## config.mk

```make
export PLATFORM = asap7
export DESIGN_NAME = comparator_exerciser
export DESIGN_NICKNAME = d
export VERILOG_FILES = /design/src/rtl/comparator_exerciser.sv
export SDC_FILE = /design/constraint.sdc
export NUM_CORES = 1
export LEC_CHECK = 0
export ABC_CLOCK_PERIOD_IN_PS = 260
export BUFFER_PORTS_ARGS = -buffer_cell BUFx2_ASAP7_75t_R
export CORE_MARGIN = 1
export CORE_UTILIZATION = 45
export CORNER = BC
export DETAILED_ROUTE_END_ITERATION = 10
export PLACE_DENSITY_LB_ADDON = 0.12
export SLEW_MARGIN = 20
export SYNTH_ARGS = -nofsm -noshare
export SYNTH_HDL_FRONTEND = slang
export SYNTH_SLANG_ARGS = --single-unit
```

## constraint.sdc

```tcl
# times in ps, capacitances in fF
create_clock -name clk -period 260 [get_ports clk]
set_clock_uncertainty 20 [all_clocks]
set_input_delay 39 -clock clk [delete_from_list [all_inputs] [get_ports clk]]
set_output_delay 39 -clock clk [all_outputs]
set_load 1 [all_outputs]
```

## src/rtl/comparator_exerciser.sv

```systemverilog
// Stimulus/response engine for a magnitude comparator.
// Sweeps every {a,b} pair, with b incrementing fastest. Each vector is held
// for SETTLE cycles and then sampled for one cycle. The returned flag triple
// is checked against {a>b, a==b, a<b}. The engine keeps a saturating error
// count and records the first failing vector.
//
// Handshake: start is a level sampled only in IDLE or DONE. busy is high from
// the start edge to the final sample edge. done and pass are then held until
// the next accepted start.
module comparator_exerciser #(
    parameter int WIDTH  = 1,
    parameter int SETTLE = 1,
    parameter int ERR_W  = 8
) (
    input  logic             clk,
    input  logic             rst_n,
    input  logic             start,
    output logic [WIDTH-1:0] a_out,
    output logic [WIDTH-1:0] b_out,
    input  logic             o1_in,
    input  logic             o2_in,
    input  logic             o3_in,
    output logic             busy,
    output logic             done,
    output logic             pass,
    output logic [ERR_W-1:0] err_count,
    output logic             fail_valid,
    output logic [WIDTH-1:0] fail_a,
    output logic [WIDTH-1:0] fail_b
);

    localparam int IDX_W = 2 * WIDTH;
    // The settle counter only runs from 0 to SETTLE-1.
    localparam int CNT_W = (SETTLE > 1) ? $clog2(SETTLE) : 1;
    localparam logic [CNT_W-1:0] CNT_LAST = CNT_W'(SETTLE - 1);

    typedef enum logic [1:0] {
        S_IDLE   = 2'd0,
        S_DRIVE  = 2'd1,
        S_SAMPLE = 2'd2,
        S_DONE   = 2'd3
    } state_t;

    state_t           state_q, state_d;
    logic [IDX_W-1:0] idx_q, idx_d;
    logic [CNT_W-1:0] cnt_q, cnt_d;
    logic             busy_q, busy_d;
    logic             done_q, done_d;
    logic             pass_q, pass_d;
    logic [ERR_W-1:0] err_q, err_d;
    logic             fail_valid_q, fail_valid_d;
    logic [WIDTH-1:0] fail_a_q, fail_a_d;
    logic [WIDTH-1:0] fail_b_q, fail_b_d;

    logic [WIDTH-1:0] cur_a;
    logic [WIDTH-1:0] cur_b;
    logic [2:0]       exp_flags;
    logic             mismatch;

    // Golden model: only an exact 3-bit match counts as a pass.
    always_comb begin
        cur_a     = idx_q[IDX_W-1:WIDTH];
        cur_b     = idx_q[WIDTH-1:0];
        exp_flags = {cur_a > cur_b, cur_a == cur_b, cur_a < cur_b};
        mismatch  = ({o1_in, o2_in, o3_in} != exp_flags);
    end

    // Next-state and result update.
    always_comb begin
        state_d      = state_q;
        idx_d        = idx_q;
        cnt_d        = cnt_q;
        busy_d       = busy_q;
        done_d       = done_q;
        pass_d       = pass_q;
        err_d        = err_q;
        fail_valid_d = fail_valid_q;
        fail_a_d     = fail_a_q;
        fail_b_d     = fail_b_q;

        case (state_q)
            S_IDLE, S_DONE: begin
                if (start) begin
                    state_d      = S_DRIVE;
                    idx_d        = '0;
                    cnt_d        = '0;
                    busy_d       = 1'b1;
                    done_d       = 1'b0;
                    pass_d       = 1'b0;
                    err_d        = '0;
                    fail_valid_d = 1'b0;
                    fail_a_d     = '0;
                    fail_b_d     = '0;
                end
            end
            S_DRIVE: begin
                if (cnt_q == CNT_LAST) begin
                    state_d = S_SAMPLE;
                    cnt_d   = '0;
                end else begin
                    cnt_d = cnt_q + 1'b1;
                end
            end
            S_SAMPLE: begin
                if (mismatch) begin
                    if (err_q != {ERR_W{1'b1}}) begin
                        err_d = err_q + 1'b1;
                    end
                    if (!fail_valid_q) begin
                        fail_valid_d = 1'b1;
                        fail_a_d     = cur_a;
                        fail_b_d     = cur_b;
                    end
                end
                if (idx_q == {IDX_W{1'b1}}) begin
                    // The last vector stays on a_out/b_out while in DONE.
                    state_d = S_DONE;
                    busy_d  = 1'b0;
                    done_d  = 1'b1;
                    pass_d  = (err_d == '0);
                end else begin
                    state_d = S_DRIVE;
                    idx_d   = idx_q + 1'b1;
                    cnt_d   = '0;
                end
            end
            default: state_d = S_IDLE;
        endcase
    end

    // State and result registers. Reset aborts any sweep in progress.
    always_ff @(posedge clk or negedge rst_n) begin
        if (!rst_n) begin
            state_q      <= S_IDLE;
            idx_q        <= '0;
            cnt_q        <= '0;
            busy_q       <= 1'b0;
            done_q       <= 1'b0;
            pass_q       <= 1'b0;
            err_q        <= '0;
            fail_valid_q <= 1'b0;
            fail_a_q     <= '0;
            fail_b_q     <= '0;
        end else begin
            state_q      <= state_d;
            idx_q        <= idx_d;
            cnt_q        <= cnt_d;
            busy_q       <= busy_d;
            done_q       <= done_d;
            pass_q       <= pass_d;
            err_q        <= err_d;
            fail_valid_q <= fail_valid_d;
            fail_a_q     <= fail_a_d;
            fail_b_q     <= fail_b_d;
        end
    end

    assign a_out      = idx_q[IDX_W-1:WIDTH];
    assign b_out      = idx_q[WIDTH-1:0];
    assign busy       = busy_q;
    assign done       = done_q;
    assign pass       = pass_q;
    assign err_count  = err_q;
    assign fail_valid = fail_valid_q;
    assign fail_a     = fail_a_q;
    assign fail_b     = fail_b_q;

endmodule

```

---- Yosys cells after proc, flatten, opt, wreduce, memory -nomap -nowiden ----
Cells that the tools add are included.
cells by class
  reductions and logical operators ........ 11
  muxes and demuxes ....................... 31
  add/subtract/negate cells ............... 3
  equal/unequal tests ..................... 13
  $lt $le $gt $ge ......................... 2
operators with widths
  kind                                                 count
  2-to-1 mux 8 bit                                     4
  one-hot mux 8 bit (2 select lines)                   1
  2-to-1 mux 1 bit                                     12
  != test 2 bit, second input constant                 6
  one-hot mux 1 bit (2 select lines)                   6
  2-to-1 mux 2 bit                                     5
  AND reduction 3 bit                                  3
  adder 8 x 1 -> 8 bit, second input constant          1
  logical NOT 8 bit                                    1
  != test 8 bit, second input constant                 1
  equality test 2 bit, second input constant           3
  one-hot mux 2 bit (3 select lines)                   1
  AND reduction 2 bit                                  3
  one-hot mux 2 bit (2 select lines)                   1
  AND reduction 4 bit                                  1
  != test 3 bit                                        1
  one-hot mux 1 bit (3 select lines)                   1
  adder 2 x 1 -> 2 bit, second input constant          1
  equality test 2 x 1 -> 1 bit, second input constant  1
  logical NOT 2 bit                                    1
  nonzero test 2 bit                                   1
  OR reduction 2 bit                                   1
  adder 1 bit, second input constant                   1
  equality test 1 bit                                  1
  other kinds (2)                                      2
storage, ports and cells
  output and inout bits ................... 16
  word-level logic and storage cells ...... 70
  register bits ........................... 19

---- Depth between registers and ports, before layout ----
Gate-level depths: netlist of the first run.
  depth after elaboration ................. 7
  mapped depth ............................ 8
  gate-level depth less buffers ........... 7

---- Worst setup path after synthesis of the first run ----
No wires, ideal clock.
  kind .................................... reg-to-reg
  from .................................... reg idx_q[1]
  to ...................................... reg pass_q (netlist: pass)
  arrival time ............................ 186.9 ps
  cell stages (with the launch flop) ...... 9
  clock period less this slack ............ 221.6 ps
  required time ........................... 225.3 ps
  path buffers ............................ 1
  slack ................................... 38.4 ps
  library setup time ...................... 14.7 ps
  cell sequence ........................... DFFASRHQNx1 -> INVx4 -> OR5x1 -> OA21x2 -> AND2x4 -> BUFx6f -> AND5x1 -> AO21x1 -> AO31x2
between the ends
  longest elaborated chain between the ends .. 7
ends and longest elaborated chain
  item                                                      line  RTL
  start: declaration                                        45    logic [IDX_W-1:0] idx_q, idx_d;
  start signal: assignment                                  146   idx_q <= idx_d;
  less-than comparator 1 bit, or another cell as far along  64    exp_flags = {cur_a > cur_b, cur_a == cur_b, cur_a < cur_b};
  != test 3 bit                                             65    mismatch = ({o1_in, o2_in, o3_in} != exp_flags);
  2-to-1 mux 8 bit                                          105   if (mismatch) begin
  2-to-1 mux 8 bit                                          81    case (state_q)
  logical NOT 8 bit                                         120   pass_d = (err_d == '0);
  2-to-1 mux 1 bit                                          115   if (idx_q == {IDX_W{1'b1}}) begin
  one-hot mux 1 bit (2 select lines)                        81
  end signal: assignment                                    150   pass_q <= pass_d;
  end: declaration                                          49    logic pass_q, pass_d;
Several ways; a longest one is shown, not always the timed one. The select of a mux whose other input is x is not followed.
A chain may end at the register's enable or synchronous reset.

---- Worst setup path after layout of the first run ----
  from .................................... reg idx_q[1]
  to ...................................... reg err_q[0] (netlist: err_count[0])
between the ends
  longest elaborated chain between the ends .. 5
ends and longest elaborated chain
  item                                                      line  RTL
  less-than comparator 1 bit, or another cell as far along  64
  != test 3 bit *                                           65
  2-to-1 mux 8 bit *                                        105
  2-to-1 mux 8 bit *                                        81
  one-hot mux 8 bit (2 select lines) *                      81
  end signal: assignment                                    151   err_q <= err_d;
  end: declaration                                          50    logic [ERR_W-1:0] err_q, err_d;
Every way passes the cells marked *; elsewhere a longest branch is shown, timed or not. The select of a mux whose other input is x is not followed.

==> flow_summary_export.csv, run 1 <==
group,metric,value,unit
min_path,min_path_type,"primary input to flop",
sta,final_hold_viol_count,0,
power_and_ir_drop,p_int,300.4,uW
power_and_ir_drop,comb_power_share,54.7,%
cts,clk_latency,34,ps
job,maxCapViolations,0,
placed_design,io_buffers,21,
detailed_routing,firstDrtPassIters,2,
power_and_ir_drop,power_frac_seq,32.5,%
detailed_routing,wire_per_inst,1.549,um
power_and_ir_drop,p_total,527.1,uW
run_status,status,"finished clean",
setup_path,critPathSlowestCell,"DFFASRHQNx1",
floorplanning,die_w,7.986,um
floorplanning,ios,22,
global_route,grt_pass1_vias,1143,
placed_design,placed_area,19.17,um^2
synthesis,synth_top_area_cell,"DFFASRHQNx1",
global_route,grt_pass1_wl,519,um
cts,clkTransAtPathRegs,23,ps
detailed_routing,vias,1283,
synthesis,ys_ff_latch,18,
cts,cts_buffers,3,
setup_path,worstPathMaxFanout,11,
sta,fmax,4.510,GHz
cts,cts_tree,"built",
setup_path,cp-start-kind,"flop",
cells_and_area,final_area,19.79,um^2
cells_and_area,syn2layout_area_growth,22.70,%
detailed_routing,viasPerCell,6.289,
synthesis,yosys-top-cells-area,"DFFASRHQNx1 42%, AO21x1 7.1%, OA21x2 5.7%, INVx1 5.4%, AOI21x1 4.3%",
global_route,grt_max_degree,19,
synthesis,synth-main-ff-cell,"DFFASRHQNx1",
setup_path,critPathRequiredTime,262,ps
global_route,grt_usage,6.233,%
synthesis,synth.top_cell.area_share,42.31,%
synthesis,synthArstFlopShare,100.0,%
synthesis,synthTopCellsByCount,"20 x INVx1, 18 x DFFASRHQNx1, 13 x AO21x1, 9 x OA21x2",
sta,drv_slew,0,
floorplanning,die_area,63.78,um^2
detailed_routing,wirelength,316,um
synthesis,netlist_area,16.13,um^2
power_and_ir_drop,power_switching,226.7,uW
sta,min_period,221.7,ps
sta,post-route-period-util,85.27,%
synthesis,yosys_warnings,1,
power_and_ir_drop,power.density,26640,nW/um^2
synthesis,synth_most_common_cell,"INVx1",
floorplanning,die-height,7.986,um
setup_path,critPathMaxStageDelay,59,ps
sta,setup_viol_count_final,0,
detailed_routing,drt-initial-drc-count,27,
setup_path,path_cells,"INVx4, OR5x1, OA21x2, AND2x4, OA21x2, OA211x2, AOI21x1",
cts,cts_resized,0,
placed_design,dp_slack,41.52,ps
floorplanning,initial_core_util,47.88,%
power_and_ir_drop,power.share.clock,12.8,%
cts,cts.sinks,18,
synthesis,yosysSeqAreaShare,42.31,%
cells_and_area,fin_util,58.74,%
cts,clk_path_buf_depth,2,
detailed_routing,ant_nets,0,
sta,setup_tns,0,ps
cts,cts_setup_buffers,0,
cells_and_area,antenna_cells,0,
setup_path,worstPathArrival,224,ps
cells_and_area,nNetsFinal,169,
floorplanning,rows,21,
placed_design,hpwl,236.6,um
sta,rsz0062_at_grt,"false",
power_and_ir_drop,switching_share,43.01,%
synthesis,synth_cell_types,28,
sta,tightest_slew,80.86,ps
setup_path,cp-end-kind,"flop",
sta,relSlewSlack,74.73,%
setup_path,crit_top_cell,"OA21x2",
synthesis,synth_cells,122,
global_route,grt_overflow_total,0,
cts,clock-root-buffer,"BUFx2",
sta,setup_slack,38.29,ps
detailed_routing,post-route-drc-count,0,
synthesis,postSynthAreaPerCell,0.1322,um^2
floorplanning,core_area,33.68,um^2
cts,cts_hold_buf,2,
cells_and_area,layout-drive-gt1-share,31.48,%
setup_path,crit_type,"flop to flop",
cts,h-tree-depth,1,
placed_design,gp_congestion,0.4897,
power_and_ir_drop,vdd_ir_drop_max,7.338,mV
power_and_ir_drop,p_leak,0.009341,uW
==> path summary, 6_finish.rpt <==
| path | startpoint | to | slack [ps] | depth (start not counted) |
|---|---|---|---|---|
| worst max register to register | idx_q[1]$_DFFE_PN0P_ | err_count[0]$_DFFE_PN0P_ | 38 | 7 |
| max in group asynchronous | rst_n | idx_q[1]$_DFFE_PN0P_ | 194 | 3 |
| worst min register to register | done$_DFFE_PN0P_ | done$_DFFE_PN0P_ | 20 | 1 |
| worst min-delay path | start | state_q[0]$_DFFE_PN0P_ | 9 | 3 |
| min in group asynchronous | rst_n | err_count[6]$_DFFE_PN0P_ | 11 | 3 |
| worst max-delay path | idx_q[1]$_DFFE_PN0P_ | err_count[0]$_DFFE_PN0P_ | 38 | 7 |
==> cell type report <==
| cell class | count | area [um^2] |
|---|---|---|
| inverter | 22 | 1.021 |
| multi-input combinational | 76 | 7.786 |
| timing repair buffer | 24 | 1.750 |
| fill | 181 | 13.89 |
| clock buffer | 4 | 0.3937 |
| sequential | 18 | 6.823 |
| tap | 42 | 1.225 |
| tie | 18 | 0.7873 |
==> routing by layer <==
metal / GRT usage (%) / wire (um) / up-vias
M6: 0 / 0 / 0
M2: 14.08 / 117 / 691
M7: 0 / 0 / -
M1: - / - / 483
M4: 1.774 / 33 / 16
M3: 11.84 / 148 / 93
M5: 2.988 / 16 / 0
==> cell usage in the layout (no fill, tap or decap), types with 2 or more instances in the layout <==
cell         count
NOR2x1           7
AND3x1           2
NAND2x1          7
BUFx2           27
OA211x2          5
AND2x4           2
OR4x1            3
AO21x1          13
DFFASRHQNx1     18
AND4x1           2
INVx1           20
AOI21x1          6
OA21x2           9
OR3x1            6
AO32x1           5
TIEHIx1         18
OR2x2            2
==> power groups by stage <==
stage          clock, uW  combinational [uW]  sequential [uW]
2_1_floorplan          0                 239              170
3_3_place_gp           0                 285              174
3_5_place_dp           0                 286              174
4_1_cts             67.7                 289              171
5_1_grt             70.8                 302              173
6_report            67.4                 288              171
==> sequential cells by signal, indices dropped and copies added, names as in the netlist <==
| signal | flops |
|---|---|
| state_q | 2 |
| busy | 1 |
| done | 1 |
| fail_a | 1 |
| idx_q | 2 |
| pass | 1 |
| err_count | 8 |
| fail_valid | 1 |
| fail_b | 1 |
==> through the flow <==
| step | std cells | hold WS (ps) |
|---|---|---|
| 2_1_floorplan | 139 | 2.097 |
| 3_3_place_gp | 197 | 19.22 |
| 3_5_place_dp | 197 | 20.03 |
| 4_1_cts | 203 | 0.4165 |
| 5_1_grt | 204 | 7.117 |
| 6_report | 204 | 8.532 |
==> kinds of logic (layout without fill, tap and decap cells) <==
kind of cell	count (synthesis)	count (layout)	synth area share (%)
AO/OA/AOI/OAI	42	42	28.30
other	1	18	0.2712
buffers and inverters	27	50	9.132
flip-flops	18	18	42.31
AND/OR/NAND/NOR	34	34	19.98
==> critical path, delay by kind of cell, from the launching register on <==
kind	cells	cell delay [ps]
AO/OA/AOI/OAI	4	71
flip-flops	1	59
AND/OR/NAND/NOR	2	47
buffers and inverters	1	10
No activity file was read; power rests on OpenSTA's default activity.
==> inputs of run 2 (changes only) <==
HOLD_SLACK_MARGIN = 12.0   (was not set)
==> run 2 against run 1 <==
Sequential power about the same. Via count unchanged. Worst setup slack worse by 0.28 ps. First-iteration DRC count down 19%. Combinational power about the same. Fmax down 0.13%. Critical endpoint unchanged.
==> flow_summary_export.csv, run 2 (synthesis results as in run 1) <==
group,metric,value,unit
sta,post-route-period-util,85.38,%
setup_path,r2r-end,"err_count[0]$_DFFE_PN0P_",
power_and_ir_drop,switching_share,42.90,%
cts,cts_hold_buf,5,
floorplanning,die_w,7.986,um
detailed_routing,ant_nets,0,
sta,relSlewSlack,74.82,%
detailed_routing,m2_length,120,um
placed_design,io_buffers,21,
setup_path,cp-start-kind,"flop",
placed_design,gp_congestion,0.4897,
detailed_routing,firstDrtPassIters,2,
detailed_routing,vias,1283,
cells_and_area,largest_register_ffs,8,
cells_and_area,regArea,6.823,um^2
cts,cts_setup_buffers,0,
cells_and_area,nNetsFinal,171,
setup_path,r2r_cells,7,
sta,setup_slack,38.01,ps
detailed_routing,route.m4.wl,31,um
floorplanning,core_area,33.68,um^2
sta,drv_slew,0,
cts,clkTransAtPathRegs,22,ps
placed_design,dp_slack,41.52,ps
cts,clk_path_buf_depth,2,
power_and_ir_drop,p_int,300.9,uW
detailed_routing,wl_m3,150,um
cts,cts_tree,"built",
sta,final_hold_viol_count,0,
setup_path,worstPathMaxFanout,11,
global_route,grt_overflow_total,0,
sta,setup_tns,0,ps
cts,cts_buffers,3,
floorplanning,initial_core_util,47.88,%
setup_path,worstPathArrival,224,ps
power_and_ir_drop,power.density,26440,nW/um^2
cts,clock-root-buffer,"BUFx2",
floorplanning,die-height,7.986,um
power_and_ir_drop,vdd_ir_drop_max,7.300,mV
sta,tightest_slew,80.59,ps
detailed_routing,viasPerCell,6.228,
floorplanning,die_area,63.78,um^2
power_and_ir_drop,p_total,526.9,uW
setup_path,cp-end-kind,"flop",
global_route,grt_max_degree,19,
sta,setup_viol_count_final,0,
cells_and_area,syn2layout_area_growth,23.60,%
global_route,grt_pass1_wl,523,um
job,maxCapViolations,0,
cells_and_area,multiInputGateArea,7.786,um^2
setup_path,crit-reg2reg-launch,"idx_q[1]$_DFFE_PN0P_",
detailed_routing,drt-initial-drc-count,22,
cells_and_area,num-fill-cells,180,
min_path,hold_end,"state_q[1]$_DFFE_PN0P_",
cts,cts_resized,0,
power_and_ir_drop,power_frac_seq,32.5,%
detailed_routing,post-route-drc-count,0,
global_route,grt_usage,6.267,%
cts,h-tree-depth,1,
setup_path,r2r_setup_slack,38,ps
placed_design,hpwl,236.6,um
power_and_ir_drop,power_switching,226.0,uW
cells_and_area,antenna_cells,0,
power_and_ir_drop,comb_power_share,54.9,%
floorplanning,ios,22,
power_and_ir_drop,power.share.clock,12.6,%
cells_and_area,layout_common_cells,"29 x BUFx2, 20 x INVx1, 18 x DFFASRHQNx1, 18 x TIEHIx1, 13 x AO21x1",
run_status,status,"finished clean",
detailed_routing,wire_per_inst,1.544,um
floorplanning,rows,21,
sta,rsz0062_at_grt,"false",
min_path,min_from,"start",
power_and_ir_drop,p_leak,0.009428,uW
min_path,min_path_type,"primary input to flop",
min_path,whs_path_depth,4,
sta,fmax,4.505,GHz
setup_path,critPathRequiredTime,262,ps
cells_and_area,layout-drive-gt1-share,32.32,%
cells_and_area,final_common_cell,"BUFx2",
cts,clk_latency,34,ps
setup_path,crit_type,"flop to flop",
global_route,grt_pass1_vias,1153,
cts,cts.sinks,18,
sta,min_period,222.0,ps
detailed_routing,wirelength,318,um
[run 2: worst max path at each step]
stage	from	endpoint	slack, ps	depth (start not counted)
4_1_cts	idx_q[1]$_DFFE_PN0P_	pass$_DFFE_PN0P_	39	7
3_3_place_gp	idx_q[1]$_DFFE_PN0P_	pass$_DFFE_PN0P_	44	7
2_1_floorplan	idx_q[1]$_DFFE_PN0P_	pass$_DFFE_PN0P_	38	8
6_report	idx_q[1]$_DFFE_PN0P_	err_count[0]$_DFFE_PN0P_	38	7
3_5_place_dp	idx_q[1]$_DFFE_PN0P_	pass$_DFFE_PN0P_	42	7
5_1_grt	idx_q[1]$_DFFE_PN0P_	pass$_DFFE_PN0P_	33	7
[run 2: routing by layer]
metal	up-vias	share of wire (%)	global-route usage, %
M3	83	47	11.89
M7	-	0	0
M5	0	5.3	2.988
M2	695	38	14.20
M6	0	0	0
M4	18	9.7	1.774
M1	487	-	-
[run 2: critical path: stages, from the launching register on]
cell,delay [ps]
DFFASRHQNx1,59
INVx4,10
OR5x1,29
OA21x2,16
AND2x4,18
OA21x2,20
OA211x2,26
AOI21x1,10
[run 2: cell type report]
cell class,instances,area share [%]
flip-flops and latches,18,34.24
well taps,42,6.145
inverters,22,5.121
multi-input cells,76,39.06
clock buffers,4,1.975
repair buffers,26,9.510
tie cells,18,3.950
[run 2: stage by stage]
| step | hold WS [ps] | cells | instance area [um^2] | util, % |
|---|---|---|---|---|
| final | 17.06 | 206 | 19.93 | 59.18 |
| after global routing | 15.90 | 206 | 19.93 | 59.18 |
| after CTS | 16.25 | 206 | 19.93 | 59.18 |
| after detailed placement | 20.03 | 197 | 19.17 | 56.93 |
| after global placement | 19.22 | 197 | 19.17 | 56.93 |
| after floorplan | 2.097 | 139 | 16.87 | - |
[run 2: power groups by stage]
stage	Combinational [uW]	Clock (uW)	Sequential (uW)
final	289	66.4	171
after floorplan	239	0	170
after detailed placement	286	0	174
after CTS	289	67.7	171
after global placement	285	0	174
after global routing	303	70.8	173
==> inputs of run 3 (changes only) <==
REMOVE_ABC_BUFFERS = 1   (was not set)
SLEW_MARGIN = 25   (was 20)
==> run 3 against run 2 <==
Clock power barely moved. Count of clock-buffer cells in the layout did not move. Die area did not move. Global-route usage fell by 0.090 points. Core utilization fell by 0.22 points. First-iteration DRC count fell by 91%. Design area fell by 0.37%. Final cell count fell by 0.49%. Sequential share of layout area rose by 0.13 points. Worst setup slack got worse by 2.7 ps. Combinational power barely moved. Via count rose by 0.23%. Critical path type unchanged.
==> flow_summary_export.csv, run 3 (synthesis results as in run 1) <==
group,metric,value,unit
floorplanning,ios,22,
sta,relSlewSlack,76.16,%
sta,rsz0062_at_grt,"false",
sta,fmax,4.452,GHz
sta,tightest_slew,76.27,ps
cts,clk_latency,33,ps
global_route,m2_usage,13.44,%
placed_design,placed_area,19.17,um^2
power_and_ir_drop,vdd_ir_drop_max,6.889,mV
global_route,grt_usage,6.177,%
detailed_routing,viasPerCell,6.273,
sta,final_hold_viol_count,0,
cells_and_area,layout-drive-gt1-share,31.90,%
global_route,grt_pass1_wl,522,um
cts,clk_path_buf_depth,2,
setup_path,critPathRequiredTime,261,ps
cts,cts_resized,0,
setup_path,worstPathArrival,226,ps
cells_and_area,fin_util,58.96,%
detailed_routing,wirelength,321,um
sta,setup_viol_count_final,0,
global_route,busiest_layer,"M2",
placed_design,dp.cells,197,
cts,cts.sinks,18,
global_route,grt_max_degree,19,
detailed_routing,ant_nets,0,
setup_path,worstPathMaxFanout,11,
cts,h-tree-depth,1,
placed_design,gp_congestion,0.4933,
global_route,m4_usage,1.965,%
power_and_ir_drop,power.density,26480,nW/um^2
global_route,grt_overflow_total,0,
cells_and_area,syn2layout_area_growth,23.15,%
run_status,status,"finished clean",
sta,setup_tns,0,ps
sta,drv_slew,0,
floorplanning,die_area,63.78,um^2
global_route,grtUsagem3,12.87,%
setup_path,crit_type,"flop to flop",
cts,clkTransAtPathRegs,24,ps
floorplanning,die_w,7.986,um
floorplanning,die-height,7.986,um
power_and_ir_drop,p_total,525.8,uW
placed_design,io_buffers,21,
detailed_routing,wire_per_inst,1.566,um
floorplanning,rows,21,
global_route,grt_pass1_vias,1173,
min_path,min_path_type,"primary input to asynchronous set/reset pin",
detailed_routing,vias,1286,
cts,clock-root-buffer,"BUFx2",
cells_and_area,final_area,19.86,um^2
floorplanning,initial_core_util,47.88,%
cells_and_area,fin_cells,205,
setup_path,cp-start-kind,"flop",
cells_and_area,layout_common_cells,"28 x BUFx2, 20 x INVx1, 18 x DFFASRHQNx1, 18 x TIEHIx1, 13 x AO21x1",
setup_path,cp-end-kind,"flop",
cells_and_area,final_common_cell,"BUFx2",
sta,post-route-period-util,86.40,%
cts,cts_buffers,3,
cells_and_area,antenna_cells,0,
placed_design,hpwl,241.3,um
detailed_routing,firstDrtPassIters,2,
floorplanning,core_area,33.68,um^2
detailed_routing,post-route-drc-count,0,
sta,min_period,224.6,ps
detailed_routing,drt-initial-drc-count,2,
cts,cts_tree,"built",
power_and_ir_drop,p_leak,0.009385,uW
job,maxCapViolations,0,
cells_and_area,largest_register_ffs,8,
cells_and_area,nNetsFinal,170,
==> run 3: worst paths after layout <==
check	from	cells after the start	end	slack [ps]
min in group clk	start	4	state_q[1]$_DFFE_PN0P_	17
max in group asynchronous	rst_n	3	fail_valid$_DFFE_PN0P_	194
setup / recovery	idx_q[1]$_DFFE_PN0P_	7	pass$_DFFE_PN0P_	35
hold / removal	rst_n	3	err_count[4]$_DFFE_PN0P_	12
hold reg to reg	done$_DFFE_PN0P_	1	done$_DFFE_PN0P_	20
setup reg to reg	idx_q[1]$_DFFE_PN0P_	7	pass$_DFFE_PN0P_	35
==> run 3: stage by stage <==
stage	setup WS, ps	hold WS [ps]
6_report	35.36	12.38
5_1_grt	32.20	12.01
2_1_floorplan	47.11	2.097
3_5_place_dp	40.42	19.90
4_1_cts	37.70	12.40
3_3_place_gp	44.16	19.17
==> run 3: where the power goes <==
| group | total, uW | switching, uW | internal (uW) |
|---|---|---|---|
| combinational | 288 | 155 | 133 |
| sequential | 172 | 37.2 | 135 |
| clock | 66.4 | 33.5 | 32.9 |
==> run 3: area by class of cell <==
type | instances | area, um^2
Clock buffer | 4 | 0.3937
Fill cell | 174 | 13.82
Inverter | 22 | 1.021
Multi-Input combinational cell | 76 | 7.786
Sequential cell | 18 | 6.823
Tap cell | 42 | 1.225
Tie cell | 18 | 0.7873
Timing Repair Buffer | 25 | 1.823
==> run 3: timing repair <==
action | CTS | global route
setup buffers | 0 | 0
endpoints found under the hold margin | 20 | 0
hold buffers | 4 | 0
==> run 3: critical path, cell delays in order, from the launching register on <==
cell and delay, ps:
DFFASRHQNx1 61, INVx4 12, OR5x1 16, OA21x2 19, AND2x4 20, OA21x2 23
AO32x1 23, AO31x2 16
==> run 3: layer usage <==
layer | wire length, um | vias to the layer above
M1 | - | 485
M2 | 122 | 691
M3 | 155 | 95
M4 | 31 | 15
M5 | 10 | 0
M6 | 0 | 0
M7 | 0 | -
